## config.mk

```make
export PLATFORM = asap7
export DESIGN_NAME = serial_ripple_subtractor
export DESIGN_NICKNAME = d
export VERILOG_FILES = /design/src/rtl/serial_ripple_subtractor.sv
export SDC_FILE = /design/constraint.sdc
export NUM_CORES = 1
export LEC_CHECK = 0
export ABC_AREA = 1
export ABC_CLOCK_PERIOD_IN_PS = 290
export BUFFER_PORTS_ARGS = -buffer_cell BUFx2_ASAP7_75t_R
export CAP_MARGIN = 20
export CORE_MARGIN = 2.5
export CORE_UTILIZATION = 55
export CORNER = BC
export DETAILED_ROUTE_END_ITERATION = 16
export GPL_ROUTABILITY_DRIVEN = 0
export GPL_TIMING_DRIVEN = 0
export MAX_ROUTING_LAYER = M5
export PLACE_DENSITY_LB_ADDON = 0.2
export SYNTH_ARGS = -nofsm -noshare
export SYNTH_HDL_FRONTEND = slang
export SYNTH_SLANG_ARGS = --single-unit
```

## constraint.sdc

```tcl
# times in ps, capacitances in fF
create_clock -name clk -period 290 [get_ports clk]
set_clock_uncertainty 5 [all_clocks]
set_input_delay 29 -clock clk [delete_from_list [all_inputs] [get_ports clk]]
set_output_delay 29 -clock clk [all_outputs]
set_load 10 [all_outputs]
```

## src/rtl/serial_ripple_subtractor.sv

```systemverilog
// -----------------------------------------------------------------------------
// serial_ripple_subtractor
//   Bit-serial N-bit subtractor: Diff = (A - B - Bin) mod 2^N, Bout = borrow.
//   One bit position is resolved per clock, LSB first, through a single
//   full-subtractor cell. A start/busy/done handshake sequences operations.
//   Results are held stable between completions.
//
// Ports
//   clk    in   rising-edge clock
//   rst_n  in   asynchronous active-low reset
//   start  in   operation request, sampled only while busy=0
//   A      in   N-bit minuend, captured on an accepted start
//   B      in   N-bit subtrahend, captured on an accepted start
//   Bin    in   borrow-in, captured on an accepted start
//   Diff   out  N-bit difference, updated on completion and held
//   Bout   out  final borrow, 1 iff A < B + Bin (unsigned)
//   busy   out  high while an operation is in flight (exactly N cycles)
//   done   out  single-cycle completion pulse
// -----------------------------------------------------------------------------
module serial_ripple_subtractor #(
    parameter int N = 4
) (
    input  logic         clk,
    input  logic         rst_n,
    input  logic         start,
    input  logic [N-1:0] A,
    input  logic [N-1:0] B,
    input  logic         Bin,
    output logic [N-1:0] Diff,
    output logic         Bout,
    output logic         busy,
    output logic         done
);

    localparam int IW = (N > 1) ? $clog2(N) : 1;
    localparam logic [IW-1:0] LAST_IDX = IW'(N - 1);

    typedef enum logic {
        IDLE = 1'b0,
        CALC = 1'b1
    } state_t;

    // Full-subtractor cell: returns {borrow_out, difference_bit}.
    function automatic logic [1:0] fs_cell(input logic a, input logic b, input logic br);
        logic d;
        logic bo;
        d  = a ^ b ^ br;
        bo = (~a & b) | (~(a ^ b) & br);
        return {bo, d};
    endfunction

    state_t         state_q, state_d;
    logic [N-1:0]   a_q, a_d;
    logic [N-1:0]   b_q, b_d;
    logic           br_q, br_d;
    logic [IW-1:0]  idx_q, idx_d;
    logic [N-1:0]   diff_sr_q, diff_sr_d;
    logic [N-1:0]   diff_q, diff_d;
    logic           bout_q, bout_d;
    logic           busy_q, busy_d;
    logic           done_q, done_d;

    logic [1:0]     cell_s;
    logic [N-1:0]   diff_full_s;

    // Current bit through the cell, and the difference including this bit.
    always_comb begin
        cell_s              = fs_cell(a_q[idx_q], b_q[idx_q], br_q);
        diff_full_s         = diff_sr_q;
        diff_full_s[idx_q]  = cell_s[0];
    end

    // Next-state and next-output logic for the IDLE/CALC sequencer.
    always_comb begin
        state_d   = state_q;
        a_d       = a_q;
        b_d       = b_q;
        br_d      = br_q;
        idx_d     = idx_q;
        diff_sr_d = diff_sr_q;
        diff_d    = diff_q;
        bout_d    = bout_q;
        busy_d    = busy_q;
        done_d    = 1'b0;
        case (state_q)
            IDLE: begin
                if (start) begin
                    a_d       = A;
                    b_d       = B;
                    br_d      = Bin;
                    idx_d     = {IW{1'b0}};
                    diff_sr_d = {N{1'b0}};
                    busy_d    = 1'b1;
                    state_d   = CALC;
                end else begin
                    busy_d    = 1'b0;
                end
            end
            CALC: begin
                diff_sr_d = diff_full_s;
                br_d      = cell_s[1];
                if (idx_q == LAST_IDX) begin
                    // Final bit: publish the full result and hand back control.
                    diff_d  = diff_full_s;
                    bout_d  = cell_s[1];
                    done_d  = 1'b1;
                    busy_d  = 1'b0;
                    idx_d   = {IW{1'b0}};
                    state_d = IDLE;
                end else begin
                    idx_d   = idx_q + IW'(1);
                end
            end
            default: begin
                busy_d  = 1'b0;
                idx_d   = {IW{1'b0}};
                state_d = IDLE;
            end
        endcase
    end

    // State, operand and output registers.
    always_ff @(posedge clk or negedge rst_n) begin
        if (!rst_n) begin
            state_q   <= IDLE;
            a_q       <= {N{1'b0}};
            b_q       <= {N{1'b0}};
            br_q      <= 1'b0;
            idx_q     <= {IW{1'b0}};
            diff_sr_q <= {N{1'b0}};
            diff_q    <= {N{1'b0}};
            bout_q    <= 1'b0;
            busy_q    <= 1'b0;
            done_q    <= 1'b0;
        end else begin
            state_q   <= state_d;
            a_q       <= a_d;
            b_q       <= b_d;
            br_q      <= br_d;
            idx_q     <= idx_d;
            diff_sr_q <= diff_sr_d;
            diff_q    <= diff_d;
            bout_q    <= bout_d;
            busy_q    <= busy_d;
            done_q    <= done_d;
        end
    end

    assign Diff = diff_q;
    assign Bout = bout_q;
    assign busy = busy_q;
    assign done = done_q;

endmodule

```

### Yosys cells after proc, flatten, opt, wreduce, memory -nomap -nowiden

Cells that the tools add are included.
W data, S select, Z words.

* bitwise operators: 8
* equal/unequal tests: 3
* multiplexer cells: 21
* order comparisons: 2
* add/subtract/negate cells: 1
* reduce and logical (&&, ||, !) cells: 3

Operator list (count)
* $mux W1: 9
* $pmux W4 S2: 1
* $pmux W1 S2: 3
* $bmux W1 S2: 2
* $bwmux W4: 1
* $mux W2: 2
* $mux W4: 1
* $pmux W2 S2: 1
* $reduce_and A2 Y1: 2
* $lt A2 B3 Y1 const B: 1
* $not A1 Y1: 3
* $add A2 B1 Y2 const B: 1
* $and A1 B1 Y1: 2
* $demux W1 S2: 1
* $eq A2 B2 Y1 const B: 1
* $ge A2 B1 Y1 const B: 1
* $ne A2 B1 Y1 const B: 1
* $ne A2 B2 Y1 const B: 1
* $xor A1 B1 Y1: 2
* $logic_and A1 B1 Y1: 1
* $or A1 B1 Y1: 1

* input bits: 12
* register bits: 23
* output and inout bits: 7
* logic and storage cells: 48

### Logic depth before layout (Yosys ltp)

Gate-level depths: netlist of the first run.

* word-level depth: 7
* gate-level depth with buffers: 11
* mapped depth without buffers: 10

### Least setup slack after synthesis of the first run

OpenSTA, ideal clock, no wires.

* kind: reg2reg
* start point: reg idx_q[0]
* end point: reg diff_q[1] (netlist: Diff[1])
* period minus slack after synthesis: 227.4 ps
* required time: 269.9 ps
* cell stages (with the launch flop): 12
* path slack: 62.6 ps
* setup time: 15.1 ps
* buffers on the path: 1
* arrival: 207.4 ps
* path through: DFFASRHQNx1 > BUFx4f > INVx2 > NAND2x1 > NOR2x1 > NOR2x1 > NAND2x1 > FAx1 > INVx1 > NAND3x1 > NAND2x1 > OAI21x1

* longest elaborated chain between the ends: 5
* elaborated cells on any way between the ends: 14
* classes of those cells: 2 x order compare; 1 x eq/ne; 7 x mux; 2 x bitwise; 2 x reduce/logical

RTL lines
* start: declaration: RTL line 56 `logic [IW-1:0] idx_q, idx_d;`
* start signal: assignment: RTL line 129 `idx_q <= {IW{1'b0}};`
* start signal: assignment: RTL line 140 `idx_q <= idx_d;`
* $lt A2 B3 Y1 (implied by the code) (tied with other cells): RTL line 70 `diff_full_s[idx_q] = cell_s[0];`
* $logic_and A1 B1 Y1 (implied by the code) or $mux W1 (tied branches): RTL line 70, 68
* $mux W1 (implied by the code) or $xor A1 B1 Y1 (tied branches): RTL line 70, 47
* $demux W1 S2 or $xor A1 B1 Y1 (tied branches): RTL line 70, 47
* $bwmux W4: RTL line 70
* end signal: assignment: RTL line 131 `diff_q <= {N{1'b0}};`
* end signal: assignment: RTL line 142 `diff_q <= diff_d;`
* end: declaration: RTL line 58 `logic [N-1:0] diff_q, diff_d;`

Several ways; a longest one is shown, not always the timed one. The select of a mux whose other input is x is not followed.
A chain may end at the register's enable or synchronous reset.

### Final worst setup path of the first run

* start point: reg idx_q[0]
* end point: reg diff_sr_q[2]

* longest elaborated chain between the ends: 6
* elaborated cells on any way between the ends: 13
* classes of those cells: 2 x order compare; 8 x mux; 2 x bitwise; 1 x reduce/logical

RTL lines
* $lt A2 B3 Y1 (implied by the code) (tied with other cells): RTL line 70
* $logic_and A1 B1 Y1 (implied by the code) or $mux W1 (tied branches): RTL line 70, 68
* $mux W1 (implied by the code) or $xor A1 B1 Y1 (tied branches): RTL line 70, 47
* $demux W1 S2 or $xor A1 B1 Y1 (tied branches): RTL line 70, 47
* $bwmux W4 (*): RTL line 70
* $pmux W4 S2 (*): RTL line 85 `case (state_q)`
* end signal: assignment: RTL line 130 `diff_sr_q <= {N{1'b0}};`
* end signal: assignment: RTL line 141 `diff_sr_q <= diff_sr_d;`
* end: declaration: RTL line 57 `logic [N-1:0] diff_sr_q, diff_sr_d;`

Mark *: on every way between the ends. The rest lies on a longest branch, timed or not. The select of a mux whose other input is x is not followed.

==> results.md, run 1 <==
- Clock Tree Buf Depth: 2
- Later-pin clock latency in the skew report: 34 ps
- Nets: 183
- Setup TNS: 0 ps
- Seq cells post-synth: 22
- Vias in the first global route: 1066
- Routed WL per cell: 1.39 um
- Initial DRC count: 21
- Worst vdd ir: 16.4 mV
- Critical-path cell list: BUFx4f -> INVx2 -> NAND2x1 -> NOR2x1 -> NOR2x1 -> NAND2x1 -> FAx1 -> INVx1 -> NAND3x1 -> NAND2x1 -> OAI21x1
- RSZ-0062 raised after global routing: no
- Count of unique library cells instantiated by Yosys: 21
- Max Transition Viols Final: 0
- CP max stage delay: 44 ps
- Peak fanout along the critical path: 8
- Die width: 10.7 um
- Number of buffers added on ports: 18
- Htree depth: 1
- CP endpoint kind: register
- HP Start: A[2]
- Max-capacitance violation count: 0
- Die area: 114 um2
- R2r startpoint: idx_q[0]$_DFFE_PN0P_
- LEAKAGE: 10.4 nW
- Via count: 1063
- Gr usage total: 0.0423
- Worst-path clk slew: 25 ps
- Root Buffer: BUFx2
- GRT overflow: 0
- CTS Buf Count: 3
- PD cells: 33800 nW/um2
- Detail Placement HPWL: 237 um
- Number of setup buffers added after CTS: 0
- Cell area after synthesis: 17.7 um2
- Hold Fails Final Rpt: 0
- CP bufs+invs: 3
- Setup violators final: 0
- Pin count of the biggest net entering global routing: 23
- Critical path launch point type: register
- CTS sink cnt: 22
- CTS tree: built
- Residual DRC count: 0
- Status: finished, final reports clean
- Post_cts resized: 0
- Slew @ Worst Pin: 69.1 ps
- CP Class: register to register
- Final ANT Viol Nets: 0
- Delay-heaviest family, CP: simple AND/OR/NAND/NOR gates
- Cells after Synth: 117
- Hold Crit Class: primary input to register
- Die Y: 10.7 um
- Slew HR: 0.784
- Number of I/O pins: 19
- Placed Cells: 196
- Core ar.: 30.3 um2
- Share of layout cells above drive strength 1: 0.286
- CP arrival: 265 ps
- Vias per cell: 5.11
- Initial core utilization: 0.584
- Slowest-stage cell, CP: DFFASRHQNx1
- Yosys warns: 1
- Post-CTS Hold Fix Bufs: 8
- First-pass GRT wire length: 486 um
- Avg Cell Area, Syn: 0.151 um2
- Max Fclk: 4.06 GHz
- Cell repeated most along the worst path: NAND2x1
- Worst EP required: 308 ps
- # diodes: 0
- CP Launch Point: idx_q[0]$_DFFE_PN0P_
- Final min period: 246 ps
- FP Rows: 20
- Total Wirelength: 289 um
- Crit share post-route: 0.850
- Pre-antenna DRT Iters: 4
- Finished Layout Cells: 208
- Synth-to-layout area growth: 24.1%
- Seq/Total Area, Yosys: 0.471
-- power breakdown --
group	internal [mW]	switching [mW]	total (mW)
sequential	0.192	0.0354	0.227
combinational	0.170	0.299	0.470
clock	0.0142	0.0315	0.0457
total	0.376	0.366	0.743
-- worst reg2reg max path, stage delays in order, from the launching register on --
cell,delay [ps]
DFFASRHQNx1,44
BUFx4f,22
INVx2,17
NAND2x1,14
NOR2x1,11
NOR2x1,9
NAND2x1,13
FAx1,34
INVx1,22
NAND3x1,20
NAND2x1,13
OAI21x1,11
-- per-layer routing --
layer  vias up  routed length (um)  track usage
M7           -                   0            -
M5           0                  16       0.0126
M1         436                   -            -
M3          52                 137       0.0604
M2         563                 102       0.0704
M4          12                  33       0.0157
M6           0                   0            -
-- stage by stage --
stage / worst slack [ps] / hold WS (ps) / cell area, um2 / utilization / total power [mW]
global placement: 49.2 / 32.9 / 21.1 / 0.696 / 0.694
global route: 33.1 / 0.0714 / 22.0 / 0.725 / 0.775
finish: 43.5 / 1.04 / 22.0 / 0.725 / 0.743
floorplan: 62.6 / 7.10 / 18.6 / - / 0.647
detailed placement: 46.7 / 33.5 / 21.1 / 0.696 / 0.703
CTS: 44.3 / 0.347 / 21.9 / 0.723 / 0.749
-- registers in the layout, summed over array words and instances, names as in the netlist --
name       cells
Diff           4
a_q            4
b_q            4
diff_sr_q      3
idx_q          2
Bout           1
br_q           1
busy           1
done           1
state_q        1
-- path summary, 6_finish.rpt --
| path | endpoint | slack [ps] | cells after the start |
|---|---|---|---|
| max in group asynchronous | b_q[2]$_DFFE_PN0P_ | 257 | 2 |
| worst min-delay path | a_q[2]$_DFFE_PN0P_ | 1 | 2 |
| worst max-delay path | diff_sr_q[2]$_DFFE_PN0P_ | 44 | 11 |
| min in group asynchronous | Diff[1]$_DFFE_PN0P_ | 7 | 2 |
| worst max register to register | diff_sr_q[2]$_DFFE_PN0P_ | 44 | 11 |
| worst min register to register | Diff[0]$_DFFE_PN0P_ | 34 | 1 |
-- cell usage after synthesis --
library cell,count,area (um2)
AOI22x1,1,0.146
NOR2x2,2,0.292
AO21x1,11,0.962
INVx1,15,0.656
FAx1,1,0.204
INVx2,4,0.233
BUFx12f,3,0.787
OAI22x1,2,0.292
DFFASRHQNx1,22,8.34
NAND2x1,12,1.05
NOR2x1,19,1.66
AOI21x1,1,0.117
BUFx4f,2,0.233
NAND3x1,2,0.321
OAI21x1,10,1.17
BUFx6f,1,0.146
OR4x1,1,0.102
NAND2x2,5,0.729
TIEHIx1,1,0.0437
AND2x4,1,0.146
AND3x1,1,0.0875
-- kinds of logic after synthesis --
family / Yosys count / synth area share
other cells: 1 / 0.00247
simple gates: 43 / 0.248
buf+inv: 25 / 0.116
flops: 22 / 0.471
compound gates: 25 / 0.151
fa+ha+maj: 1 / 0.0115
-- cell type report --
| type | instances | area (um2) |
|---|---|---|
| inverters | 19 | 0.889 |
| fillers | 162 | 8.34 |
| multi-input cells | 69 | 7.28 |
| well taps | 40 | 1.17 |
| tie cells | 22 | 0.962 |
| plain buffers | 6 | 1.17 |
| clock buffers | 3 | 0.219 |
| repair buffers | 27 | 1.97 |
| flip-flops and latches | 22 | 8.34 |
-- cell usage in the layout, fill, tap and decap left out, types with 4 or more instances in the layout --
| cell type | instances |
|---|---|
| INVx2 | 4 |
| NOR2x1 | 19 |
| INVx1 | 15 |
| BUFx2 | 30 |
| OAI21x1 | 10 |
| DFFASRHQNx1 | 22 |
| AO21x1 | 11 |
| TIEHIx1 | 22 |
| NAND2x1 | 12 |
| NAND2x2 | 5 |
Note: power is estimated with default switching activity, not from simulation.
==> run 2: changes to the inputs <==
ABC_CLOCK_PERIOD_IN_PS = 220   (was 290)
CORE_UTILIZATION = 51   (was 55)
clock period = 220 ps   (was 290 ps; I/O delays follow)
==> run 2 against run 1 <==
Clock power increased by 83%. Via count up 6.4%. Non-clock buffer count increased by 12. Largest cell class unchanged. Largest power group unchanged. Sequential power is 32% higher. Combinational power increased by 51%. Highest routed layer unchanged. Die area up 4.1%. The flow now finishes with violations (negative setup slack). Critical path depth did not move. Cell count up 7.2%. Utilization shrank 1.5 points.
==> results.md, run 2 (synthesized netlist as in run 1, its figures left out) <==
- Die Y: 10.9 um (+2.0%)
- Setup violators final: 4 (+4)
- Placed Cells: 198 (+1.0%)
- Number of buffers added on ports: 18 (unchanged)
- Multi-input logic area: 7.39 um2 (+1.6%)
- Routed WL per cell: 1.32 um (-5.1%)
- PD cells: 46500 nW/um2 (+38%)
- Htree depth: 1 (unchanged)
- GRT overflow: 0 (unchanged)
- Later-pin clock latency in the skew report: 35 ps (about the same)
- Wire length on M4: 32 um (-3.0%)
- Final min period: 228 ps (-18.3 ps)
- Reg area: 8.34 um2 (unchanged)
- Root Buffer: BUFx2
- P_int: 0.585 mW (+55%)
- Via count: 1131 (+6.4%)
- Switching share of power: 0.464 (-0.0289)
- Worst vdd ir: 25.5 mV (+55%)
- CTS sink cnt: 22 (unchanged)
- Die width: 10.9 um (+2.0%)
- Clock Tree Buf Depth: 2 (unchanged)
- Commonest cells after routing, fill and taps aside: BUFx2, DFFASRHQNx1, TIEHIx1
- Hold Fails Final Rpt: 0 (unchanged)
- Vias in the first global route: 1120 (+5.1%)
- Slew HR: 0.815 (+0.0315)
- Finished Layout Cells: 223 (+7.2%)
- Reg power frac: 0.274 (-0.032)
- Gr usage total: 0.0417 (-0.000607)
- Clock power frac: 0.076 (+0.014)
- Fin worst setup slack: -8.13 ps (-51.7 ps)
- GRT busiest layer: M2
- Synth-to-layout area growth: 32.6%
- Hold Crit Class: primary input to register
- Max Fclk: 4.38 GHz (+8.0%)
- Residual DRC count: 0 (unchanged)
- Initial DRC count: 36 (+71%)
- Fill count: 189 (+17%)
- RSZ-0062 raised after global routing: yes
- Share of layout cells above drive strength 1: 0.354 (+0.0679)
- Max Transition Viols Final: 0 (unchanged)
- CP Class: register to register
- Hold path depth: 3 (+1)
- Core ar.: 33.1 um2 (+9.0%)
- Pre-antenna DRT Iters: 2 (-2)
- Vias per cell: 5.07 (-0.76%)
- Grt M3 use: 0.0580 (-0.00242)
- FP Rows: 21 (+5.0%)
- Crit share post-route: 1.04 (+0.187)
- CP arrival: 245 ps (-20 ps)
- CTS tree: built
- Most common cell after layout, fill and taps aside: BUFx2
- DP Area: 21.3 um2 (+0.76%)
- CTS Buf Count: 3 (unchanged)
- Peak fanout along the critical path: 5 (-3)
- LEAKAGE: 11.6 nW (+12%)
- Final hold slack: 3.47 ps (+2.43 ps)
- Critical path launch point type: register
- CP endpoint kind: register
- Worst EP required: 237 ps (-71 ps)
- Status: finished with violations
- Slew @ Worst Pin: 59.1 ps (-10.1 ps)
- Number of I/O pins: 19 (unchanged)
- Post-route cell area: 23.5 um2 (+6.8%)
- Max-capacitance violation count: 0 (unchanged)
- Final ANT Viol Nets: 0 (unchanged)
- Detail Placement HPWL: 229 um (-3.3%)
- Nets: 195 (+6.6%)
- Wl on M2: 111 um (+8.8%)
- Worst-path clk slew: 26 ps (about the same)
- Combinational share of power: 0.650 (+0.017)
- Total Wirelength: 294 um (+1.7%)
- Pin count of the biggest net entering global routing: 18 (-22%)
- M3 wire length: 133 um (-2.9%)
- M4 usage: 0.0179 (+0.00224)
- M2 Resource Use GR: 0.0667 (-0.00365)
- FF-to-FF path depth: 11 (unchanged)
- # diodes: 0 (unchanged)
- Failing checks: negative setup slack
- NetSw: 0.507 mW (+38%)
- First-pass GRT wire length: 505 um (+3.9%)
- Die area: 119 um2 (+4.1%)
- Initial core utilization: 0.536 (-0.0484)
[run 2: per-layer routing]
| layer | vias to the layer above | share of wire |
|---|---|---|
| M1 | 461 | - |
| M2 | 614 | 0.38 |
| M3 | 45 | 0.45 |
| M4 | 11 | 0.11 |
| M5 | 0 | 0.058 |
| M6 | 0 | 0 |
| M7 | - | 0 |
[run 2: stage by stage]
| step | setup TNS [ps] | utilization | setup slack (ps) | power [mW] |
|---|---|---|---|---|
| final | -25.7 | 0.710 | -8.13 | 1.09 |
| after detailed placement | -54.9 | 0.643 | -12.7 | 0.933 |
| after global routing | -71.2 | 0.710 | -17.6 | 1.14 |
| after CTS | -22.8 | 0.708 | -7.28 | 1.10 |
| after global placement | -46.5 | 0.643 | -11.1 | 0.925 |
| after floorplan | 0 | - | 0.736 | 0.861 |
[run 2: layout make-up]
class                           instances  share of cell area
Inverter                               19              0.0397
Tie cell                               22              0.0410
Buffer                                  6              0.0521
Tap cell                               42              0.0521
Sequential cell                        22               0.355
Clock buffer                            4              0.0168
Multi-Input combinational cell         69               0.315
Timing Repair Buffer                   39               0.128
[run 2: worst max-delay path: stages (launching register included)]
cell and delay [ps]:
DFFASRHQNx1 46, BUFx6f 17, BUFx6f 13, NAND2x2 7, NOR2x1 9, NOR2x1 9
NAND2x1 13, FAx1 31, INVx1 21, NAND3x1 18, NAND2x1 12, OAI21x1 10
[run 2: power by group through the flow]
| stage | clock network (mW) | logic, mW | registers [mW] |
|---|---|---|---|
| after floorplan | 0 | 0.561 | 0.301 |
| after global placement | 0 | 0.621 | 0.305 |
| after detailed placement | 0 | 0.628 | 0.305 |
| after CTS | 0.0856 | 0.716 | 0.300 |
| after global routing | 0.0906 | 0.742 | 0.304 |
| final | 0.0835 | 0.709 | 0.299 |
[run 2: final timing paths]
check | from | to | slack, ps
worst max-delay path | idx_q[1]$_DFFE_PN0P_ | diff_sr_q[1]$_DFFE_PN0P_ | -8
worst min-delay path | A[1] | a_q[1]$_DFFE_PN0P_ | 3
worst max register to register | idx_q[1]$_DFFE_PN0P_ | diff_sr_q[1]$_DFFE_PN0P_ | -8
worst min register to register | Diff[0]$_DFFE_PN0P_ | Diff[0]$_DFFE_PN0P_ | 34
max in group asynchronous | rst_n | Bout$_DFFE_PN0P_ | 160
min in group asynchronous | rst_n | b_q[2]$_DFFE_PN0P_ | 7
[run 2: repair_timing]
item | 4_1_cts | 5_1_grt
resized for setup | 2 | 0
hold buffers | 12 | 1
hold endpoints to repair | 31 | 1
setup buffers | 8 | 0
endpoints found under the setup margin | 5 | 6
pin swaps | 4 | 1
==> run 3: changes to the inputs <==
CORE_ASPECT_RATIO = 2   (was unset)
CTS_BUF_LIST = BUFx16f_ASAP7_75t_R   (was unset)
PLACE_DENSITY = 0.74   (was unset)
PLACE_DENSITY_LB_ADDON = unset   (was 0.2)
==> run 3 against run 2 <==
The flow still finishes with violations (negative setup slack). Register-to-register slack improved by 4 ps. Via count down 4.2%. Largest power group unchanged. Utilization rose by 2.2 points. Largest cell class unchanged. Wire length grew 7.5%. Die area increased by 3.0%.
==> results.md, run 3 (synthesized netlist as in run 1, its figures left out) <==
- Total Wirelength: 316 um (+7.5%)
- Post-route cell area: 24.3 um2 (+3.6%)
- Switching share of power: 0.439 (-0.0251)
- Critical-path cell list: BUFx6f -> INVx5 -> NAND2x2 -> NOR2x1 -> NOR2x1 -> NAND2x1 -> FAx1 -> INVx1 -> NAND3x1 -> NAND2x1 -> OAI21x1
- Share of layout cells above drive strength 1: 0.333 (-0.0203)
- CP arrival: 234 ps (-11 ps)
- RSZ-0062 raised after global routing: yes
- M3 wire length: 183 um (+38%)
- CP bufs+invs: 3 (unchanged)
- Final ANT Viol Nets: 0 (unchanged)
- NetSw: 0.541 mW (+6.7%)
- Number of I/O pins: 19 (unchanged)
- Htree depth: 1 (unchanged)
- Die width: 9.17 um (-16%)
- CP endpoint kind: register
- Number of buffers added on ports: 18 (unchanged)
- Combinational share of power: 0.603 (-0.047)
- Worst vdd ir: 13.9 mV (-45%)
- Slew @ Worst Pin: 68.0 ps (+8.90 ps)
- Hold Crit Class: primary input to register
- Root Buffer: BUFx16f
- CTS Buf Count: 3 (unchanged)
- Failing checks: negative setup slack
- Worst EP required: 230 ps (-7 ps)
- Fin worst setup slack: -3.86 ps (+4.27 ps)
- Initial DRC count: 10 (-72%)
- Final min period: 224 ps (-4.27 ps)
- Max-capacitance violation count: 0 (unchanged)
- Wl on M2: 89 um (-20%)
- Pin count of the biggest net entering global routing: 23 (+5)
- GRT overflow: 0 (unchanged)
- Wire length on M4: 29 um (-9.4%)
- Nets: 188 (-3.6%)
- Crit share post-route: 1.02 (-0.0194)
- Worst-path clk slew: 9 ps (-17 ps)
- Residual DRC count: 0 (unchanged)
- Critical path launch point type: register
- Peak fanout along the critical path: 7 (+2)
- Slowest-stage cell, CP: DFFASRHQNx1
- Pre-antenna DRT Iters: 2 (unchanged)
- Final Total Pwr: 1.23 mW (+13%)
- Setup TNS: -12.5 ps (+13.2 ps)
- Status: finished with violations
- Reg power frac: 0.246 (-0.028)
- CP max stage delay: 42 ps (-4 ps)
- Layout Utilization: 0.732 (+0.0217)
- LEAKAGE: 12.3 nW (+5.8%)
- Clock Tree Buf Depth: 2 (unchanged)
- Delay-heaviest family, CP: simple AND/OR/NAND/NOR gates
- Vias per cell: 4.63 (-8.7%)
- Initial core utilization: 0.533 (-0.00282)
- FP Rows: 30 (+43%)
- PD cells: 50600 nW/um2 (+8.9%)
- First-pass GRT wire length: 521 um (+3.2%)
- Clock power frac: 0.151 (+0.075)
- DP Area: 21.8 um2 (+2.5%)
- Die area: 122 um2 (+3.0%)
- Later-pin clock latency in the skew report: 29 ps (-6 ps)
- CTS tree: built
- Detail Placement HPWL: 248 um (+8.2%)
- Core ar.: 33.2 um2 (+0.53%)
- P_int: 0.691 mW (+18%)
- Commonest cells after routing, fill and taps aside: DFFASRHQNx1, TIEHIx1, BUFx2
- Die Y: 13.3 um (+22%)
- Gr usage total: 0.0428 (+0.00115)
- Max Fclk: 4.47 GHz (+1.9%)
- Routed WL per cell: 1.35 um (+2.4%)
- Slew HR: 0.788 (-0.0278)
- Vias in the first global route: 1172 (+4.6%)
- # diodes: 0 (unchanged)
- Hold Fails Final Rpt: 0 (unchanged)
- Synth-to-layout area growth: 37.4%
- CTS sink cnt: 22 (unchanged)
- Via count: 1083 (-4.2%)
- CP Class: register to register
- Setup violators final: 4 (unchanged)
- Max Transition Viols Final: 0 (unchanged)
run 3: changes by cell type in the layout (fill, tap and decap cells not counted), sizes merged:
| cell | previous run | this run |
|---|---|---|
| BUF | 49 | 41 |
| INV | 19 | 20 |
run 3: final cells by class:
type | instances | area, um2
plain buffers | 6 | 1.22
clock buffers | 3 | 0.962
clock inverters | 1 | 0.0729
fillers | 172 | 8.91
inverters | 19 | 1.01
multi-input cells | 69 | 7.45
flip-flops and latches | 22 | 8.34
well taps | 60 | 1.75
tie cells | 22 | 0.962
repair buffers | 32 | 2.57
run 3: path summary, 6_finish.rpt:
kind | from | end | slack, ps | cells past startpoint
worst min-delay path | B[0] | b_q[0]$_DFFE_PN0P_ | 1 | 2
max in group asynchronous | rst_n | idx_q[0]$_DFFE_PN0P_ | 187 | 2
worst max register to register | idx_q[1]$_DFFE_PN0P_ | diff_sr_q[2]$_DFFE_PN0P_ | -4 | 11
min in group asynchronous | rst_n | Bout$_DFFE_PN0P_ | 9 | 2
worst max-delay path | idx_q[1]$_DFFE_PN0P_ | diff_sr_q[2]$_DFFE_PN0P_ | -4 | 11
worst min register to register | Diff[0]$_DFFE_PN0P_ | Diff[0]$_DFFE_PN0P_ | 33 | 1
run 3: stage by stage:
| stage | instances | hold slack (ps) | setup WS [ps] |
|---|---|---|---|
| 2_1_floorplan | 138 | 0.0965 | 0.736 |
| 3_3_place_gp | 216 | 28.0 | -11.7 |
| 3_5_place_dp | 216 | 28.3 | -13.9 |
| 4_1_cts | 230 | 1.23 | -5.53 |
| 5_1_grt | 234 | 0.345 | -13.2 |
| 6_report | 234 | 1.02 | -3.86 |
run 3: power by group through the flow:
stage          sequential (mW)  combinational (mW)  clock (mW)
4_1_cts                  0.304               0.724       0.187
5_1_grt                  0.308               0.776       0.192
3_5_place_dp             0.306               0.629           0
6_report                 0.303               0.742       0.186
3_3_place_gp             0.304               0.623           0
2_1_floorplan            0.301               0.561           0
run 3: what timing repair did:
action	CTS	global route
hold buffers	2	0
pin swaps	6	2
hold endpoints to repair	11	0
endpoints found under the setup margin	5	6
setup buffers	8	4
gates resized for setup	10	0
run 3: metal layers:
| layer | track usage | vias up | part of all wire |
|---|---|---|---|
| M1 | - | 447 | - |
| M2 | 0.0487 | 586 | 0.28 |
| M3 | 0.0784 | 37 | 0.58 |
| M4 | 0.0172 | 13 | 0.092 |
| M5 | 0.0141 | 0 | 0.041 |
| M6 | - | 0 | 0 |
| M7 | - | - | 0 |
